This run uses the IHP SG13G2 PDK with a modified .lib file. The gates' delay, capacitance and power values were changed, so the results differ from those of the original IHP SG13G2. The other PDK files (.lef, .gds, wire RC) are unchanged.

[src/rtl/wrt_ptr_full_lvl.sv]
// Write-side pointer/flag block of the dual-clock FIFO: binary/Gray write pointers, full,
// almost_full and fill level. Optional sticky overflow flag under WRT_OVERFLOW_FLAG_EN.
module wrt_ptr_full_lvl #(
  parameter int ADDR_WIDTH   = 3,
  parameter int AFULL_THRESH = 6
) (
  input  logic                  wrt_clk,
  input  logic                  wrt_rst,
  input  logic                  wrt_en,
  input  logic [ADDR_WIDTH:0]   wq2_rd_ptr,
  output logic                  wrt_accept,
  output logic [ADDR_WIDTH-1:0] wrt_addr,
  output logic [ADDR_WIDTH:0]   wrt_ptr,
  output logic                  full,
  output logic                  almost_full,
  output logic [ADDR_WIDTH:0]   wrt_level
`ifdef WRT_OVERFLOW_FLAG_EN
  ,
  output logic                  wrt_ovf
`endif
);
  localparam int PW = ADDR_WIDTH + 1;
  // Inverting the two MSBs of the read Gray pointer gives the write pointer one lap ahead.
  localparam logic [PW-1:0] FULL_MASK = PW'(3) << (ADDR_WIDTH - 1);
  localparam logic [PW-1:0] AF_TH     = PW'(AFULL_THRESH);

  logic [PW-1:0] wrt_bin, bin_next, gray_next, rd_bin, level_next;
  logic          full_next;

  assign wrt_accept = wrt_en & ~full;
  assign wrt_addr   = wrt_bin[ADDR_WIDTH-1:0];
  assign bin_next   = wrt_bin + PW'(wrt_accept);
  assign gray_next  = (bin_next >> 1) ^ bin_next;

  // Gray-to-binary: each bit is the XOR of itself and every bit above it.
  always_comb begin
    rd_bin = '0;
    for (int i = 0; i < PW; i++) rd_bin[i] = ^(wq2_rd_ptr >> i);
  end

  assign level_next = bin_next - rd_bin;
  assign full_next  = (gray_next == (wq2_rd_ptr ^ FULL_MASK));

  always_ff @(posedge wrt_clk) begin
    if (wrt_rst) begin
      wrt_bin     <= '0;
      wrt_ptr     <= '0;
      full        <= 1'b0;
      almost_full <= 1'b0;
      wrt_level   <= '0;
    end else begin
      wrt_bin     <= bin_next;
      wrt_ptr     <= gray_next;
      full        <= full_next;
      almost_full <= (level_next >= AF_TH);
      wrt_level   <= level_next;
    end
  end

`ifdef WRT_OVERFLOW_FLAG_EN
  always_ff @(posedge wrt_clk) begin
    if (wrt_rst)            wrt_ovf <= 1'b0;
    else if (wrt_en & full) wrt_ovf <= 1'b1;
  end
`endif

endmodule
[config.mk]
export PLATFORM = ihp-sg13g2
export DESIGN_NAME = wrt_ptr_full_lvl
export DESIGN_NICKNAME = d
export VERILOG_FILES = /design/src/rtl/wrt_ptr_full_lvl.sv
export SDC_FILE = /design/constraint.sdc
export NUM_CORES = 1
export LEC_CHECK = 0
export ABC_AREA = 1
export ABC_CLOCK_PERIOD_IN_PS = 2900
export BUFFER_PORTS_ARGS = -buffer_cell sg13g2_buf_1
export CORE_ASPECT_RATIO = 0.9
export CORE_UTILIZATION = 30
export CTS_CLUSTER_SIZE = 8
export DETAILED_ROUTE_END_ITERATION = 6
export GPL_TIMING_DRIVEN = 1
export LIB_FILES = /design/modified/sg13g2_stdcell_typ_1p20V_25C.lib
export PLACE_DENSITY = 0.61
export SLEW_MARGIN = 25
export SYNTH_ARGS = -nofsm -noshare
export SYNTH_HDL_FRONTEND = slang
export SYNTH_SLANG_ARGS = --single-unit
[constraint.sdc]
create_clock -name wrt_clk -period 2.9 [get_ports wrt_clk]
set_input_delay 0.58 -clock wrt_clk [delete_from_list [all_inputs] [get_ports wrt_clk]]
set_output_delay 0.58 -clock wrt_clk [all_outputs]
set_load 0.01 [all_outputs]
[ihp-sg13g2_excerpts/config.mk]
# Excerpt of ihp-sg13g2/config.mk
# A value set with ?= is a default, which the design's own settings replace.
export DONT_USE_CELLS += \
sg13g2_lgcp_1 \
sg13g2_sighold \
sg13g2_slgcp_1 \
sg13g2_dfrbp_2
export CORE_MARGIN ?= 17.5
export PLACE_DENSITY ?= 0.65
export MIN_ROUTING_LAYER    ?= Metal2
export MAX_ROUTING_LAYER    ?= Metal5
[ihp-sg13g2_excerpts/tech.lef]
# Excerpt of ihp-sg13g2/lef/sg13g2_tech.lef
LAYER Metal2
  TYPE ROUTING ;
  DIRECTION VERTICAL ;
  PITCH 0.48 ;
  WIDTH 0.20 ;
END Metal2
LAYER Metal3
  TYPE ROUTING ;
  DIRECTION HORIZONTAL ;
  PITCH 0.42 ;
  WIDTH 0.20 ;
END Metal3
LAYER Metal4
  TYPE ROUTING ;
  DIRECTION VERTICAL ;
  PITCH 0.48 ;
  WIDTH 0.20 ;
END Metal4
LAYER Metal5
  TYPE ROUTING ;
  DIRECTION HORIZONTAL ;
  PITCH 0.42 ;
  WIDTH 0.20 ;
END Metal5
# Excerpt of ihp-sg13g2/lef/sg13g2_stdcell.lef
SITE CoreSite
  CLASS CORE ;
  SIZE 0.48 BY 3.78 ;
END CoreSite
[ihp-sg13g2_excerpts/setRC.tcl]
# Excerpt of ihp-sg13g2/setRC.tcl
# Resistance in kohm and capacitance in pF, per um of wire. Final timing uses extracted values instead.
set_layer_rc -layer Metal2 -resistance 2.53519E-03 -capacitance 1.69121E-04
set_layer_rc -layer Metal3 -resistance 1.54329E-03 -capacitance 1.82832E-04
set_layer_rc -layer Metal4 -resistance 6.31424E-04 -capacitance 1.66454E-04
set_layer_rc -layer Metal5 -resistance 6.84051E-04 -capacitance 8.57431E-05
set_wire_rc -signal -resistance 2.07259E-03 -capacitance 1.73072E-04
set_wire_rc -clock -resistance 2.48603E-03 -capacitance 1.44812E-04
[ihp-sg13g2_excerpts/modified/cells.lib]
/* modified .lib (not the original values) */
/* An excerpt, not the whole library; the values are the modified ones that the flow read. It holds,
   for a selection of cell families, the type with the most instances after synthesis (run 1). It
   also covers part of the worst setup path after synthesis (run 1). Delay tables are given for some
   arcs of that path, cut to the rows and columns near its slews and loads. Of an arc's conditions,
   only those that set its delay on the path are kept. Further tables are examples, with their first
   few index points only. Other cells, attributes and tables are omitted. */
/* /design/modified/sg13g2_stdcell_typ_1p20V_25C.lib (modified) */
library (sg13g2_stdcell_typ_1p20V_25C) {
  delay_model : table_lookup;
  capacitive_load_unit (1,pf);
  leakage_power_unit : "1pW";
  time_unit : "1ns";
  voltage_unit : "1V";
  nom_voltage : 1.2;
  power_lut_template (POWER_7x7ds1) {
    variable_1 : input_transition_time;
    variable_2 : total_output_net_capacitance;
  }
  lu_table_template (TIMING_DELAY_7x7ds1) {
    variable_1 : input_net_transition;
    variable_2 : total_output_net_capacitance;
  }
  power_lut_template (passive_POWER_7x1ds1) {
    variable_1 : input_transition_time;
  }
  cell (sg13g2_a21oi_1) {
    area : 9.072;
    cell_leakage_power : 90.4368;
    pin (Y) {
      direction : "output";
      function : "!((A1*A2)+B1)";
      timing () {
        related_pin : "A1";
        timing_sense : negative_unate;
        timing_type : combinational;
        cell_rise (TIMING_DELAY_7x7ds1) {
          index_1 ("0.0186, 0.0966, 0.174");
          index_2 ("0.001, 0.0234");
          values ( \
            "0.0661434, 0.251971", \
            "0.102433, 0.297738", \
            "0.122299, 0.336217" \
          );
        }
      }
    }
    pin (A1) {
      direction : "input";
      capacitance : 0.00256183;
    }
    pin (A2) {
      direction : "input";
      capacitance : 0.00259207;
    }
    pin (B1) {
      direction : "input";
      capacitance : 0.00244655;
    }
  }
  cell (sg13g2_and2_1) {
    area : 9.072;
    cell_leakage_power : 78.4377;
    pin (X) {
      direction : "output";
      function : "(A*B)";
      timing () {
        related_pin : "A";
        timing_sense : positive_unate;
        timing_type : combinational;
        cell_rise (TIMING_DELAY_7x7ds1) {
          index_1 ("0.0186, 0.0966");
          index_2 ("0.001, 0.0234, 0.039");
          values ( \
            "0.0696124, 0.141836, 0.187724", \
            "0.103412, 0.176657, 0.222466" \
          );
        }
      }
    }
    pin (A) {
      direction : "input";
      capacitance : 0.00223745;
    }
    pin (B) {
      direction : "input";
      capacitance : 0.00223179;
    }
  }
  cell (sg13g2_buf_1) {
    area : 7.2576;
    cell_leakage_power : 54.0553;
    pin (X) {
      direction : "output";
      function : "A";
      timing () {
        related_pin : "A";
        timing_sense : positive_unate;
        timing_type : combinational;
        cell_rise (TIMING_DELAY_7x7ds1) {
          index_1 ("0.0186, 0.0966, 0.174");
          index_2 ("0.001, 0.0234");
          values ( \
            "0.0670962, 0.155675", \
            "0.112015, 0.201458", \
            "0.140114, 0.230552" \
          );
        }
      }
    }
    pin (A) {
      direction : "input";
      capacitance : 0.00205968;
    }
  }
  cell (sg13g2_dfrbpq_1) {
    area : 48.9888;
    cell_leakage_power : 331.835;
    pin (Q) {
      direction : "output";
      function : "IQ";
      timing () {
        related_pin : "CLK";
        timing_sense : non_unate;
        timing_type : rising_edge;
        cell_rise (TIMING_DELAY_7x7ds1) {
          index_1 ("0.0186, 0.0966, 0.174");
          index_2 ("0.001, 0.0234, 0.039");
          values ( \
            "0.289177, 0.409879, 0.490013", \
            "0.358684, 0.480449, 0.560798", \
            "0.406171, 0.527713, 0.608041" \
          );
        }
      }
    }
    pin (CLK) {
      direction : "input";
      capacitance : 0.00249271;
      internal_power () {
        rise_power (passive_POWER_7x1ds1) {
          index_1 ("0.0186, 0.0966");
          values ( \
            "0.00972118, 0.00938124" \
          );
        }
      }
    }
    pin (D) {
      direction : "input";
      capacitance : 0.00127766;
    }
    pin (RESET_B) {
      direction : "input";
      capacitance : 0.00457799;
    }
    ff (IQ,IQN) {
      clear : "RESET_B'";
      clocked_on : "CLK";
      next_state : "D";
    }
  }
  cell (sg13g2_inv_1) {
    area : 5.4432;
    cell_leakage_power : 51.6626;
    pin (Y) {
      direction : "output";
      function : "!(A)";
      timing () {
        related_pin : "A";
        timing_sense : negative_unate;
        timing_type : combinational;
        cell_rise (TIMING_DELAY_7x7ds1) {
          index_1 ("0.0186, 0.0966");
          index_2 ("0.001, 0.0234");
          values ( \
            "0.0376334, 0.155361", \
            "0.0728951, 0.233104" \
          );
        }
      }
    }
    pin (A) {
      direction : "input";
      capacitance : 0.00206456;
    }
  }
  cell (sg13g2_nand2_1) {
    area : 7.2576;
    cell_leakage_power : 71.4961;
    pin (Y) {
      direction : "output";
      function : "!(A*B)";
      internal_power () {
        related_pin : "B";
        rise_power (POWER_7x7ds1) {
          index_1 ("0.0186, 0.0966");
          index_2 ("0.001, 0.0234, 0.039");
          values ( \
            "0.00251278, 0.00270283, 0.00267104", \
            "0.00231626, 0.00252747, 0.00253417" \
          );
        }
      }
    }
    pin (A) {
      direction : "input";
      capacitance : 0.00210673;
    }
    pin (B) {
      direction : "input";
      capacitance : 0.00217403;
    }
  }
  cell (sg13g2_nand2_2) {
    area : 10.8864;
    pin (Y) {
      direction : "output";
      function : "!(A*B)";
      timing () {
        related_pin : "A";
        timing_sense : negative_unate;
        timing_type : combinational;
        cell_fall (TIMING_DELAY_7x7ds1) {
          index_1 ("0.0186, 0.0966");
          index_2 ("0.001, 0.0468");
          values ( \
            "0.0333108, 0.154184", \
            "0.058397, 0.203862" \
          );
        }
      }
    }
    pin (A) {
      direction : "input";
      capacitance : 0.00408188;
    }
    pin (B) {
      direction : "input";
      capacitance : 0.00417058;
    }
  }
  cell (sg13g2_nor2_1) {
    area : 7.2576;
    cell_leakage_power : 48.9249;
    pin (Y) {
      direction : "output";
      function : "!(A+B)";
      internal_power () {
        related_pin : "B";
        rise_power (POWER_7x7ds1) {
          index_1 ("0.0186, 0.0966, 0.174");
          index_2 ("0.001, 0.0234");
          values ( \
            "0.00272673, 0.00323673", \
            "0.0026249, 0.00292754", \
            "0.002813, 0.00290054" \
          );
        }
      }
    }
    pin (A) {
      direction : "input";
      capacitance : 0.00285824;
    }
    pin (B) {
      direction : "input";
      capacitance : 0.00274392;
    }
  }
  cell (sg13g2_nor2_2) {
    area : 10.8864;
    pin (Y) {
      direction : "output";
      function : "!(A+B)";
      timing () {
        related_pin : "B";
        timing_sense : negative_unate;
        timing_type : combinational;
        cell_rise (TIMING_DELAY_7x7ds1) {
          index_1 ("0.0186, 0.0966, 0.174");
          index_2 ("0.001, 0.0234, 0.039");
          values ( \
            "0.0332352, 0.106269, 0.155123", \
            "0.0551958, 0.142569, 0.19252", \
            "0.0664962, 0.172926, 0.227295" \
          );
        }
      }
    }
    pin (A) {
      direction : "input";
      capacitance : 0.00545512;
    }
    pin (B) {
      direction : "input";
      capacitance : 0.00526806;
    }
  }
  cell (sg13g2_tiehi) {
    area : 7.2576;
    cell_leakage_power : 51.6788;
    pin (L_HI) {
      direction : "output";
      function : "1";
    }
  }
  cell (sg13g2_xnor2_1) {
    area : 14.5152;
    cell_leakage_power : 109.07;
    pin (Y) {
      direction : "output";
      function : "!(A^B)";
      timing () {
        related_pin : "B";
        timing_sense : positive_unate;
        timing_type : combinational;
        when : "A";
        cell_rise (TIMING_DELAY_7x7ds1) {
          index_1 ("0.0966, 0.174");
          index_2 ("0.001, 0.0234, 0.039");
          values ( \
            "0.192636, 0.323831, 0.406787", \
            "0.233624, 0.366536, 0.449889" \
          );
        }
      }
    }
    pin (A) {
      direction : "input";
      capacitance : 0.00500339;
    }
    pin (B) {
      direction : "input";
      capacitance : 0.0045286;
    }
  }
}
Results with the modified .lib:
; ---- Word-level counts from Yosys, hierarchy flattened
; Cells that the tools add are included.
[word_totals]
regBits = 14
inputBits = 7
output_inout_bits = 14
elab_cells = 17
[op_classes]
addsub = 2
order_cmp = 1
eq_ne = 1
n_bitwise = 4
n_reduce_logical = 4
[op_table]
columns = op, count
row1 = 4-bit parity, 4
row2 = 4-bit by 1-bit adder with 4-bit output, 1
row3 = 4-bit == test, 1
row4 = 4-bit by 3-bit >= comparator with 1-bit output (second input constant), 1
row5 = 4-bit subtractor, 1
row6 = 3-bit by 4-bit XOR with 4-bit output, 1
row7 = 2-bit NOT, 1
row8 = 1-bit AND, 1
row9 = 1-bit NOT, 1

; ---- Logic depth before layout (Yosys ltp)
; Gate-level depths: netlist (run 1).
[depth]
word_depth = 5
ltp_mapped = 15
mapped_depth_nobuf = 15

; ---- Worst setup path before layout (run 1)
; Ideal clock, no wire load.
[synth_path]
kind = input port to flip-flop
startpoint = input port wrt_en
endpoint = register full
setup_ns = 0.224
arrival_ns = 1.517
required_ns = 2.676
setup_slack_ns = 1.159
cell_stages = 8
path_buffers = 0
path_cell_list = nor2b_2 -> nand3_1 -> nand2_1 -> nand2_2 -> a21oi_1 -> xnor2_1 -> nand2_1 -> nor2_2
[synth_between]
elab_chain_len = 4
[synth_rtl]
columns = item, line_no
row1 = start: declaration, 9  ; input logic wrt_en,
row2 = 1-bit AND, 30  ; assign wrt_accept = wrt_en & ~full;
row3 = 4-bit by 1-bit adder with 4-bit output, 32  ; assign bin_next = wrt_bin + PW'(wrt_accept);
row4 = 3-bit by 4-bit XOR with 4-bit output, 33  ; assign gray_next = (bin_next >> 1) ^ bin_next;
row5 = 4-bit == test, 42  ; assign full_next = (gray_next == (wq2_rd_ptr ^ FULL_MASK));
row6 = end signal: assignment, 54  ; full <= full_next;
row7 = end: declaration, 14  ; output logic full,
; No other way between the ends.
; A chain may end at the register's enable or synchronous reset.

; ---- Worst setup path after layout (run 1)
[layout_path]
startpoint = input port wq2_rd_ptr[2]
endpoint = register wrt_level[3]
[layout_between]
elab_chain_len = 2
word_cells_on_any_way = 4
classes_between = add/sub: 1 / reduce/logical: 3
[layout_rtl]
columns = item, line_no
row1 = start: declaration, 10  ; input logic [ADDR_WIDTH:0] wq2_rd_ptr,
row2 = 4-bit parity, 38  ; for (int i = 0; i < PW; i++) rd_bin[i] = ^(wq2_rd_ptr >> i);
row3 = 4-bit subtractor (*), 41  ; assign level_next = bin_next - rd_bin;
row4 = end signal: assignment, 56  ; wrt_level <= level_next;
row5 = end: declaration, 16  ; output logic [ADDR_WIDTH:0] wrt_level
; Every way passes the cells marked *; elsewhere a longest branch is shown, timed or not.

; ---- The excerpt's cells in the synthesized netlist (run 1)
[synth_cell_usage]
columns = cell_type, count, total_area_um2
row1 = nand2_1, 26, 188.7
row2 = dfrbpq_1, 13, 636.9
row3 = nor2_1, 11, 79.8
row4 = inv_1, 10, 54.4
row5 = nand2_2, 9, 98.0
row6 = and2_1, 4, 36.3
row7 = xnor2_1, 3, 43.5
row8 = nor2_2, 2, 21.8
row9 = a21oi_1, 2, 18.1
row10 = buf_1, 1, 7.3
row11 = tiehi, 1, 7.3
row12 = types not in the excerpt (7), 20, 185.1
row13 = all cells, 102, 1377.1

; ---- Cell delays on the worst setup path before layout (run 1)
; Ideal clock, no wire load.
[synth_path_start]
kind = input port to flip-flop
port_arrival_ns = 0.5800
[synth_path_arcs]
columns = cell_type, pins, edges, input_transition_ns, load_cap_pF, cell_delay_ns, t_out_ns
row1 = nor2b_2, B_N to Y, rise to rise, 0.0000, 0.0192, 0.1319, 0.7119
row2 = nand3_1, A to Y, rise to fall, 0.1145, 0.0061, 0.1291, 0.8410
row3 = nand2_1, A to Y, fall to rise, 0.1086, 0.0087, 0.0913, 0.9323
row4 = nand2_2, A to Y, rise to fall, 0.0737, 0.0114, 0.0823, 1.0146
row5 = a21oi_1, A1 to Y, fall to rise, 0.0657, 0.0068, 0.1376, 1.1521
row6 = xnor2_1, B to Y, rise to rise, 0.1230, 0.0023, 0.2141, 1.3662
row7 = nand2_1, B to Y, rise to fall, 0.1282, 0.0051, 0.1035, 1.4696
row8 = nor2_2, B to Y, fall to rise, 0.0642, 0.0013, 0.0471, 1.5167
[synth_capture]
arrival_ns = 1.5167
required_ns = 2.6762
setup_slack_ns = 1.1595

Results with the modified .lib:
==> results.ini, run 1 <==
[status]
status=finished, final reports clean

[worst_setup_path]
reg2reg_depth=9
crit_arrival_ns=1.71
r2r_setup_slack_ns=1.33
r2r-end=full$_SDFF_PP0_
cp.required_ns=2.92
start_kind=input port
crit_fanout=4
critPathKind=input port to flop
endpoint_kind=flop
r2r-start=full$_SDFF_PP0_
critPathLaunch=wq2_rd_ptr[2]

[synth]
synthCells=102
ys_ff_latch=13
seq_area_frac_synth=0.462
synth_warnings=1
syn_area_um2=1380
avgSynthCellArea_um2=13.5
synth.distinct_cells=18

[drt]
antenna_left=0
wl_um=2080
routedLengthmetal2_um=1250
route.detailed.drc=0
wl_per_cell_um=15.2
via_per_inst=4.58
wl_metal3_um=807
routed-wl-metal4_um=24
first_pass_iters=4
vias=628
drt_iter0_markers=56

[power]
p_leak_nw=143
p_per_area_nw_per_um2=221
ir_worst_vdd_uv=724

[place]
dp_cells=133
gp_congestion=0.471
port_buffers=20
place_hpwl_um=1800
preCtsSetupSlack_ns=0.947

[die]
dieHeight_um=99.3
pin_count=21
core_um2=4300
die-area_um2=10600
n_tap_cell=0
initial_core_util=0.321
row_count=16
die_w_um=106

[timing]
hold_viol_final=0
period_share=0.585
tightest_slew_ns=0.263
slew_violations=0
fmax_ghz=0.589
setup_viol=0
min_period_ns=1.70
grt_setup_unrepaired=no
skew_ns=0.00531
slew-limit-headroom=0.895
setup_tns_ns=0
drv_fanout=0
fin_ws_ns=1.20

[cts]
cts_tree=done
root_buffer=buf_4
cts_setup_buffers=0
clk_pin_slew_ns=0.06
numCtsBuffers=3
cts_resized=0
clkLatencyLatePin_ns=0.23
cts_hold_buf=0
cts.sinks=13
cts_max_path_buffers=2
htree_levels=1

[finish]
final_common_cell=nand2_1
fill_cells=305
final_cell_mix=nand2_1 (26), buf_1 (20), dfrbpq_1 (13), tiehi (13), nor2_1 (11)
syn_to_final_growth_pct=20.2
final-instance-count-excl-fill=137
drive_above_1_share=0.139
antenna_cells=0
multi_input_area_um2=650
area.sequential_um2=637
nets=145

[global_route]
grt_use_total=0.0336
grt_first_pass_wirelength_um=3840
grt_pass1_vias=685
overflow=0
grt_max_degree=9
antenna_found_initial=0

[worst_hold_path]
hp-class=flop to flop
min_to=wrt_bin[3]$_SDFF_PP0_
whs_path_depth=3
min_from=wrt_bin[3]$_SDFF_PP0_

[run]
cap_violations=0

-- logic make-up after synthesis --
kind of cell | count (synthesis) | share of synthesized area
AND/OR/NAND/NOR | 68 | 0.418
buffers and inverters | 14 | 0.0606
other | 1 | 0.00527
AO/OA/AOI/OAI | 3 | 0.0224
XOR/XNOR | 3 | 0.0316
flip-flops | 13 | 0.462
-- power breakdown --
part           switching, mW  internal [mW]
Sequential           0.00294          0.231
Combinational         0.0354         0.0299
Clock                 0.0324         0.0342
-- worst max-delay path: stages --
cell and delay (ns):
buf_1 0.10, inv_1 0.08, nand2_1 0.07, nand2_2 0.08
nand2_1 0.07, nand2_1 0.09, nand2_1 0.07, nand3_1 0.15
nand2_2 0.08, nand2_2 0.07, nand2_2 0.04, nand2_1 0.05
nand2_1 0.04, nand2_1 0.08, inv_1 0.06
-- sequential cells by signal, indices dropped and copies added, names as in the netlist --
register and count:
full 1, wrt_bin 4, almost_full 1, wrt_ptr 3
wrt_level 4
-- how the worst max path moves through the flow --
stage | slack [ns] | depth (start not counted) | end
final | 1.20 | 15 | wrt_level[3]$_SDFF_PP0_
after global routing | 0.95 | 15 | wrt_level[3]$_SDFF_PP0_
after CTS | 1.20 | 15 | wrt_level[3]$_SDFF_PP0_
after detailed placement | 0.95 | 10 | wrt_level[3]$_SDFF_PP0_
after global placement | 0.99 | 15 | wrt_level[3]$_SDFF_PP0_
after floorplan | 1.16 | 8 | full$_SDFF_PP0_
-- metal layers --
metal,track usage,vias up,part of all wire
Metal5,0,-,0
Metal4,0,0,0.012
Metal3,0.0450,4,0.39
Metal2,0.0960,246,0.60
Metal1,-,378,-
-- cell usage after synthesis --
master | n | share of area
nand2_2 | 9 | 0.071
a21o_1 | 1 | 0.0092
nand2_1 | 26 | 0.14
tiehi | 1 | 0.0053
nand4_1 | 1 | 0.0079
and2_1 | 4 | 0.026
inv_2 | 3 | 0.016
inv_1 | 10 | 0.040
nor2_2 | 2 | 0.016
a21oi_1 | 2 | 0.013
nand3_1 | 9 | 0.059
nor2b_1 | 1 | 0.0066
nor2_1 | 11 | 0.058
nand2b_1 | 4 | 0.026
dfrbpq_1 | 13 | 0.46
buf_1 | 1 | 0.0053
xnor2_1 | 3 | 0.032
nor2b_2 | 1 | 0.0092
-- stage by stage --
step | power [mW] | cell area (µm²) | utilization | hold slack (ns)
after floorplan | 0.287 | 1460 | - | 0.632
after global placement | 0.304 | 1600 | 0.373 | 0.635
after detailed placement | 0.305 | 1600 | 0.373 | 0.623
after CTS | 0.372 | 1650 | 0.385 | 0.660
after global routing | 0.393 | 1650 | 0.385 | 0.673
final | 0.366 | 1650 | 0.385 | 0.649
-- area by class of cell --
class | instances | area share
multi-input combinational | 74 | 0.393
timing repair buffer | 20 | 0.0877
tie | 13 | 0.0570
clock buffer | 4 | 0.0318
sequential | 13 | 0.385
inverter | 13 | 0.0461
Power figures use the tool's default switching activity.
==> run 2: changes to the inputs <==
--- a/config.mk
+++ b/config.mk
@@ -6,7 +6,7 @@
 export NUM_CORES = 1
 export LEC_CHECK = 0
 export ABC_AREA = 1
-export ABC_CLOCK_PERIOD_IN_PS = 2900
+export ABC_CLOCK_PERIOD_IN_PS = 1600
 export BUFFER_PORTS_ARGS = -buffer_cell sg13g2_buf_1
 export CORE_ASPECT_RATIO = 0.9
 export CORE_UTILIZATION = 30
==> constraint.sdc (replaced) <==
create_clock -name wrt_clk -period 1.6 [get_ports wrt_clk]
set_input_delay 0.32 -clock wrt_clk [delete_from_list [all_inputs] [get_ports wrt_clk]]
set_output_delay 0.32 -clock wrt_clk [all_outputs]
set_load 0.01 [all_outputs]
Results with the modified .lib:
==> results.ini, run 2 (same netlist as run 1, synthesis figures left out) <==
[power]
p_per_area_nw_per_um2=377
p_leak_nw=138
ir_worst_vdd_uv=1540
finalPower_uw=691

[timing]
min_period_ns=1.64
tightest_slew_ns=0.236
drv_fanout=0
fin_hold_ws_ns=0.448
fin_ws_ns=-0.0387
slew_violations=0
skew_ns=0.00532
setup_viol=1
period_share=1.02
grt_setup_unrepaired=yes
hold_viol_final=0
slew-limit-headroom=0.906
fmax_ghz=0.610

[worst_setup_path]
crit_fanout=5
r2r-start=full$_SDFF_PP0_
path_common_cell=buf_1
critPathKind=flop to primary output
cp.required_ns=1.28
critPathLaunch=full$_SDFF_PP0_
worst_path_largest_cell_delay_ns=0.37
start_kind=flop
slowest_stage=dfrbpq_2
cp_top_family=buffers and inverters
cp.buffers_inverters=6
crit_arrival_ns=1.32
crit_path_cell_trace=nor2b_2 > buf_1 > buf_1 > buf_1 > buf_1 > buf_1 > buf_2
endpoint_kind=primary output

[drt]
route.detailed.drc=0
routed-wl-metal4_um=51
first_pass_iters=4
wl_um=2450
vias=708
routedLengthmetal2_um=1510
antenna_left=0
wl_metal3_um=880
wl_per_cell_um=15.8
drt_iter0_markers=38
via_per_inst=4.57

[status]
violations=negative setup slack
status=finished with violations

[finish]
nets=163
drive_above_1_share=0.206
final_util=0.426
area.sequential_um2=639
final_cell_mix=buf_1 (37), nand2_1 (19), nand2_2 (16)
reg_top3=wrt_bin x4, wrt_level x4, wrt_ptr x3
multi_input_area_um2=684
antenna_cells=0
syn_to_final_growth_pct=32.9
fill_cells=280
final_common_cell=buf_1
postLayoutCellArea_um2=1830

[cts]
cts_max_path_buffers=2
clk_pin_slew_ns=0.06
cts_tree=done
numCtsBuffers=3
root_buffer=buf_4
clkLatencyLatePin_ns=0.24
cts.sinks=13
cts_hold_buf=0
htree_levels=1

[die]
initial_core_util=0.321
row_count=16
pin_count=21
die_w_um=106
die-area_um2=10600
n_tap_cell=0
dieHeight_um=99.3
core_um2=4300

[run]
cap_violations=0

[global_route]
grt_pass1_vias=663
overflow=0
grt_first_pass_wirelength_um=3790
grt_use_total=0.0343
antenna_found_initial=0
grt_max_degree=8

[place]
preCtsSetupSlack_ns=-0.0798
gp_congestion=0.471
dpl-instance-area_um2=1670
port_buffers=20
place_hpwl_um=1970

[worst_hold_path]
hp-class=input port to flop
min_from=wq2_rd_ptr[1]

run 2: report_power, final:
group          internal [mW]  switching (mW)  total [mW]
sequential             0.419         0.00496       0.424
combinational         0.0665          0.0758       0.142
clock                 0.0621          0.0618       0.124
total                  0.548           0.143       0.691
run 2: layout make-up:
cell class | instances | share of cell area
Tie cell | 13 | 0.0515
Inverter | 13 | 0.0456
Clock buffer | 4 | 0.0287
Multi-Input combinational cell | 74 | 0.374
Timing Repair Buffer | 38 | 0.152
Sequential cell | 13 | 0.349
run 2: stage by stage:
stage / setup TNS (ns) / instances
2_1_floorplan: 0 / 114
3_3_place_gp: -0.0355 / 142
3_5_place_dp: -0.203 / 142
4_1_cts: 0 / 146
5_1_grt: -0.569 / 155
6_report: -0.0387 / 155
run 2: tightest hold or removal path, cell delays in order:
cell and delay (ns):
buf_1 0.09, xnor2_1 0.14, nand2_2 0.06, nor2_2 0.03
run 2: metal layers:
| metal | up-vias | part of all wire | global-route usage |
|---|---|---|---|
| Metal5 | - | 0 | 0 |
| Metal2 | 285 | 0.62 | 0.0969 |
| Metal3 | 10 | 0.36 | 0.0468 |
| Metal1 | 413 | - | - |
| Metal4 | 0 | 0.021 | 0 |
run 2: final timing paths:
path | cells past startpoint | slack [ns] | endpoint
min | 4 | 0.45 | full$_SDFF_PP0_
min reg2reg | 3 | 0.71 | wrt_bin[0]$_SDFF_PP0_
max reg2reg | 9 | 0.01 | full$_SDFF_PP0_
max | 7 | -0.04 | wrt_accept
run 2: what timing repair did:
action	CTS	global route
setup buffers	0	9
pin swaps	1	8
endpoints found under the setup margin	1	4
gates resized for setup	1	13
==> run 3: changes to the inputs <==
--- a/config.mk
+++ b/config.mk
@@ -9,12 +9,14 @@
 export ABC_CLOCK_PERIOD_IN_PS = 1600
 export BUFFER_PORTS_ARGS = -buffer_cell sg13g2_buf_1
 export CORE_ASPECT_RATIO = 0.9
+export CORE_MARGIN = 20
 export CORE_UTILIZATION = 30
 export CTS_CLUSTER_SIZE = 8
 export DETAILED_ROUTE_END_ITERATION = 6
 export GPL_TIMING_DRIVEN = 1
 export LIB_FILES = /design/modified/sg13g2_stdcell_typ_1p20V_25C.lib
 export PLACE_DENSITY = 0.61
+export SETUP_SLACK_MARGIN = 0.15
 export SLEW_MARGIN = 25
 export SYNTH_ARGS = -nofsm -noshare
 export SYNTH_HDL_FRONTEND = slang
Results with the modified .lib:
==> results.ini, run 3 (same netlist as run 1, synthesis figures left out) <==
[status]
violations=negative setup slack
status=finished with violations

[power]
ir_worst_vdd_uv=2880
p_per_area_nw_per_um2=379
p_leak_nw=138
finalPower_uw=696

[cts]
cts.sinks=13
cts_tree=done
htree_levels=1
clk_pin_slew_ns=0.06
root_buffer=buf_4
clkLatencyLatePin_ns=0.24
cts_max_path_buffers=2
numCtsBuffers=3

[timing]
setup_viol=3
fmax_ghz=0.609
min_period_ns=1.64
skew_ns=0.00608
drv_fanout=0
slew-limit-headroom=0.902
tightest_slew_ns=0.246
setup_tns_ns=-0.0780
period_share=1.03
grt_setup_unrepaired=yes
hold_viol_final=0
fin_ws_ns=-0.0426
slew_violations=0

[global_route]
antenna_found_initial=0
grt_use_total=0.0320
grt_first_pass_wirelength_um=4050
overflow=0
grt_pass1_vias=702
grt_max_degree=9

[place]
place_hpwl_um=2120
dp_cells=142
port_buffers=20
gp_congestion=0.498
dpl-instance-area_um2=1690

[die]
die-area_um2=11600
row_count=16
n_tap_cell=0
die_w_um=111
initial_core_util=0.321
dieHeight_um=104
core_um2=4300
pin_count=21

[worst_setup_path]
crit_arrival_ns=1.65
start_kind=flop
cp.required_ns=1.61
critPathKind=flop to flop
endpoint_kind=flop
crit_fanout=6

[finish]
antenna_cells=0
syn_to_final_growth_pct=33.2
final-instance-count-excl-fill=153
final_common_cell=buf_1
drive_above_1_share=0.248
reg_top3=wrt_bin x4, wrt_level x4, wrt_ptr x3
postLayoutCellArea_um2=1830
nets=161
final_cell_mix=buf_1 (36), nand2_2 (21), nand2_1 (14)

[drt]
drt_iter0_markers=36
antenna_left=0
first_pass_iters=4
via_per_inst=4.44
wl_per_cell_um=16.2
vias=679
route.detailed.drc=0
wl_um=2480

[worst_hold_path]
hp-class=input port to flop

[run]
cap_violations=0

## run 3: cell count changes in the layout (fill, tap and decap cells not counted)
cell     previous run  this run
buf_1              37        36
inv_2               4         6
nor2b_1             1         0
nand2_1            19        14
nor2b_2             1         2
nand2_2            16        21
buf_2               2         1
inv_1               8         7
inv_4               1         0
## run 3: worst max-delay path, cell delays in order, from the launching register on
cell      delay [ns]
dfrbpq_2        0.37
nor2b_2         0.10
nand3_1         0.17
nand2_2         0.13
xnor2_1         0.24
nand2b_1        0.15
nand2_2         0.06
nor2_2          0.05
nand2_2         0.06
nor2_2          0.08
## run 3: worst paths after layout
check	end	cells after the start	slack (ns)	startpoint
max	full$_SDFF_PP0_	9	-0.04	full$_SDFF_PP0_
min	wrt_ptr[0]$_SDFF_PP0_	2	0.42	wrt_rst
max reg2reg	full$_SDFF_PP0_	9	-0.04	full$_SDFF_PP0_
min reg2reg	wrt_bin[0]$_SDFF_PP0_	3	0.75	wrt_bin[0]$_SDFF_PP0_
## run 3: stage by stage
| step | setup slack [ns] | utilization | hold slack, ns |
|---|---|---|---|
| floorplan | 0.124 | - | 0.559 |
| global placement | -0.0394 | 0.392 | 0.670 |
| detailed placement | -0.142 | 0.392 | 0.680 |
| CTS | -0.0401 | 0.419 | 0.404 |
| global route | -0.162 | 0.427 | 0.442 |
| finish | -0.0426 | 0.427 | 0.416 |
## run 3: area by class of cell
cell class,instances,area [µm²]
flip-flops and latches,13,639
multi-input cells,74,706
fillers,281,2460
tie cells,13,94.3
repair buffers,36,261
clock buffers,4,52.6
inverters,13,81.6
## run 3: timing repair
item / CTS / global route
pin swaps: 4 / 6
setup buffers: 5 / 2
endpoints found under the setup margin: 5 / 9
endpoints found under the hold margin: 0 / 0
resized for setup: 8 / 6
hold buffers: 0 / 0
## run 3: power by group
part	internal (mW)	switching [mW]
Sequential	0.419	0.00535
Clock	0.0621	0.0615
Combinational	0.0701	0.0771
Total	0.552	0.144
## run 3: per-layer routing
layer	vias to the layer above	GRT usage	wire [µm]
Metal2	256	0.0904	1420
Metal1	410	-	-
Metal5	-	0	0
Metal3	13	0.0438	970
Metal4	0	0.000421	81
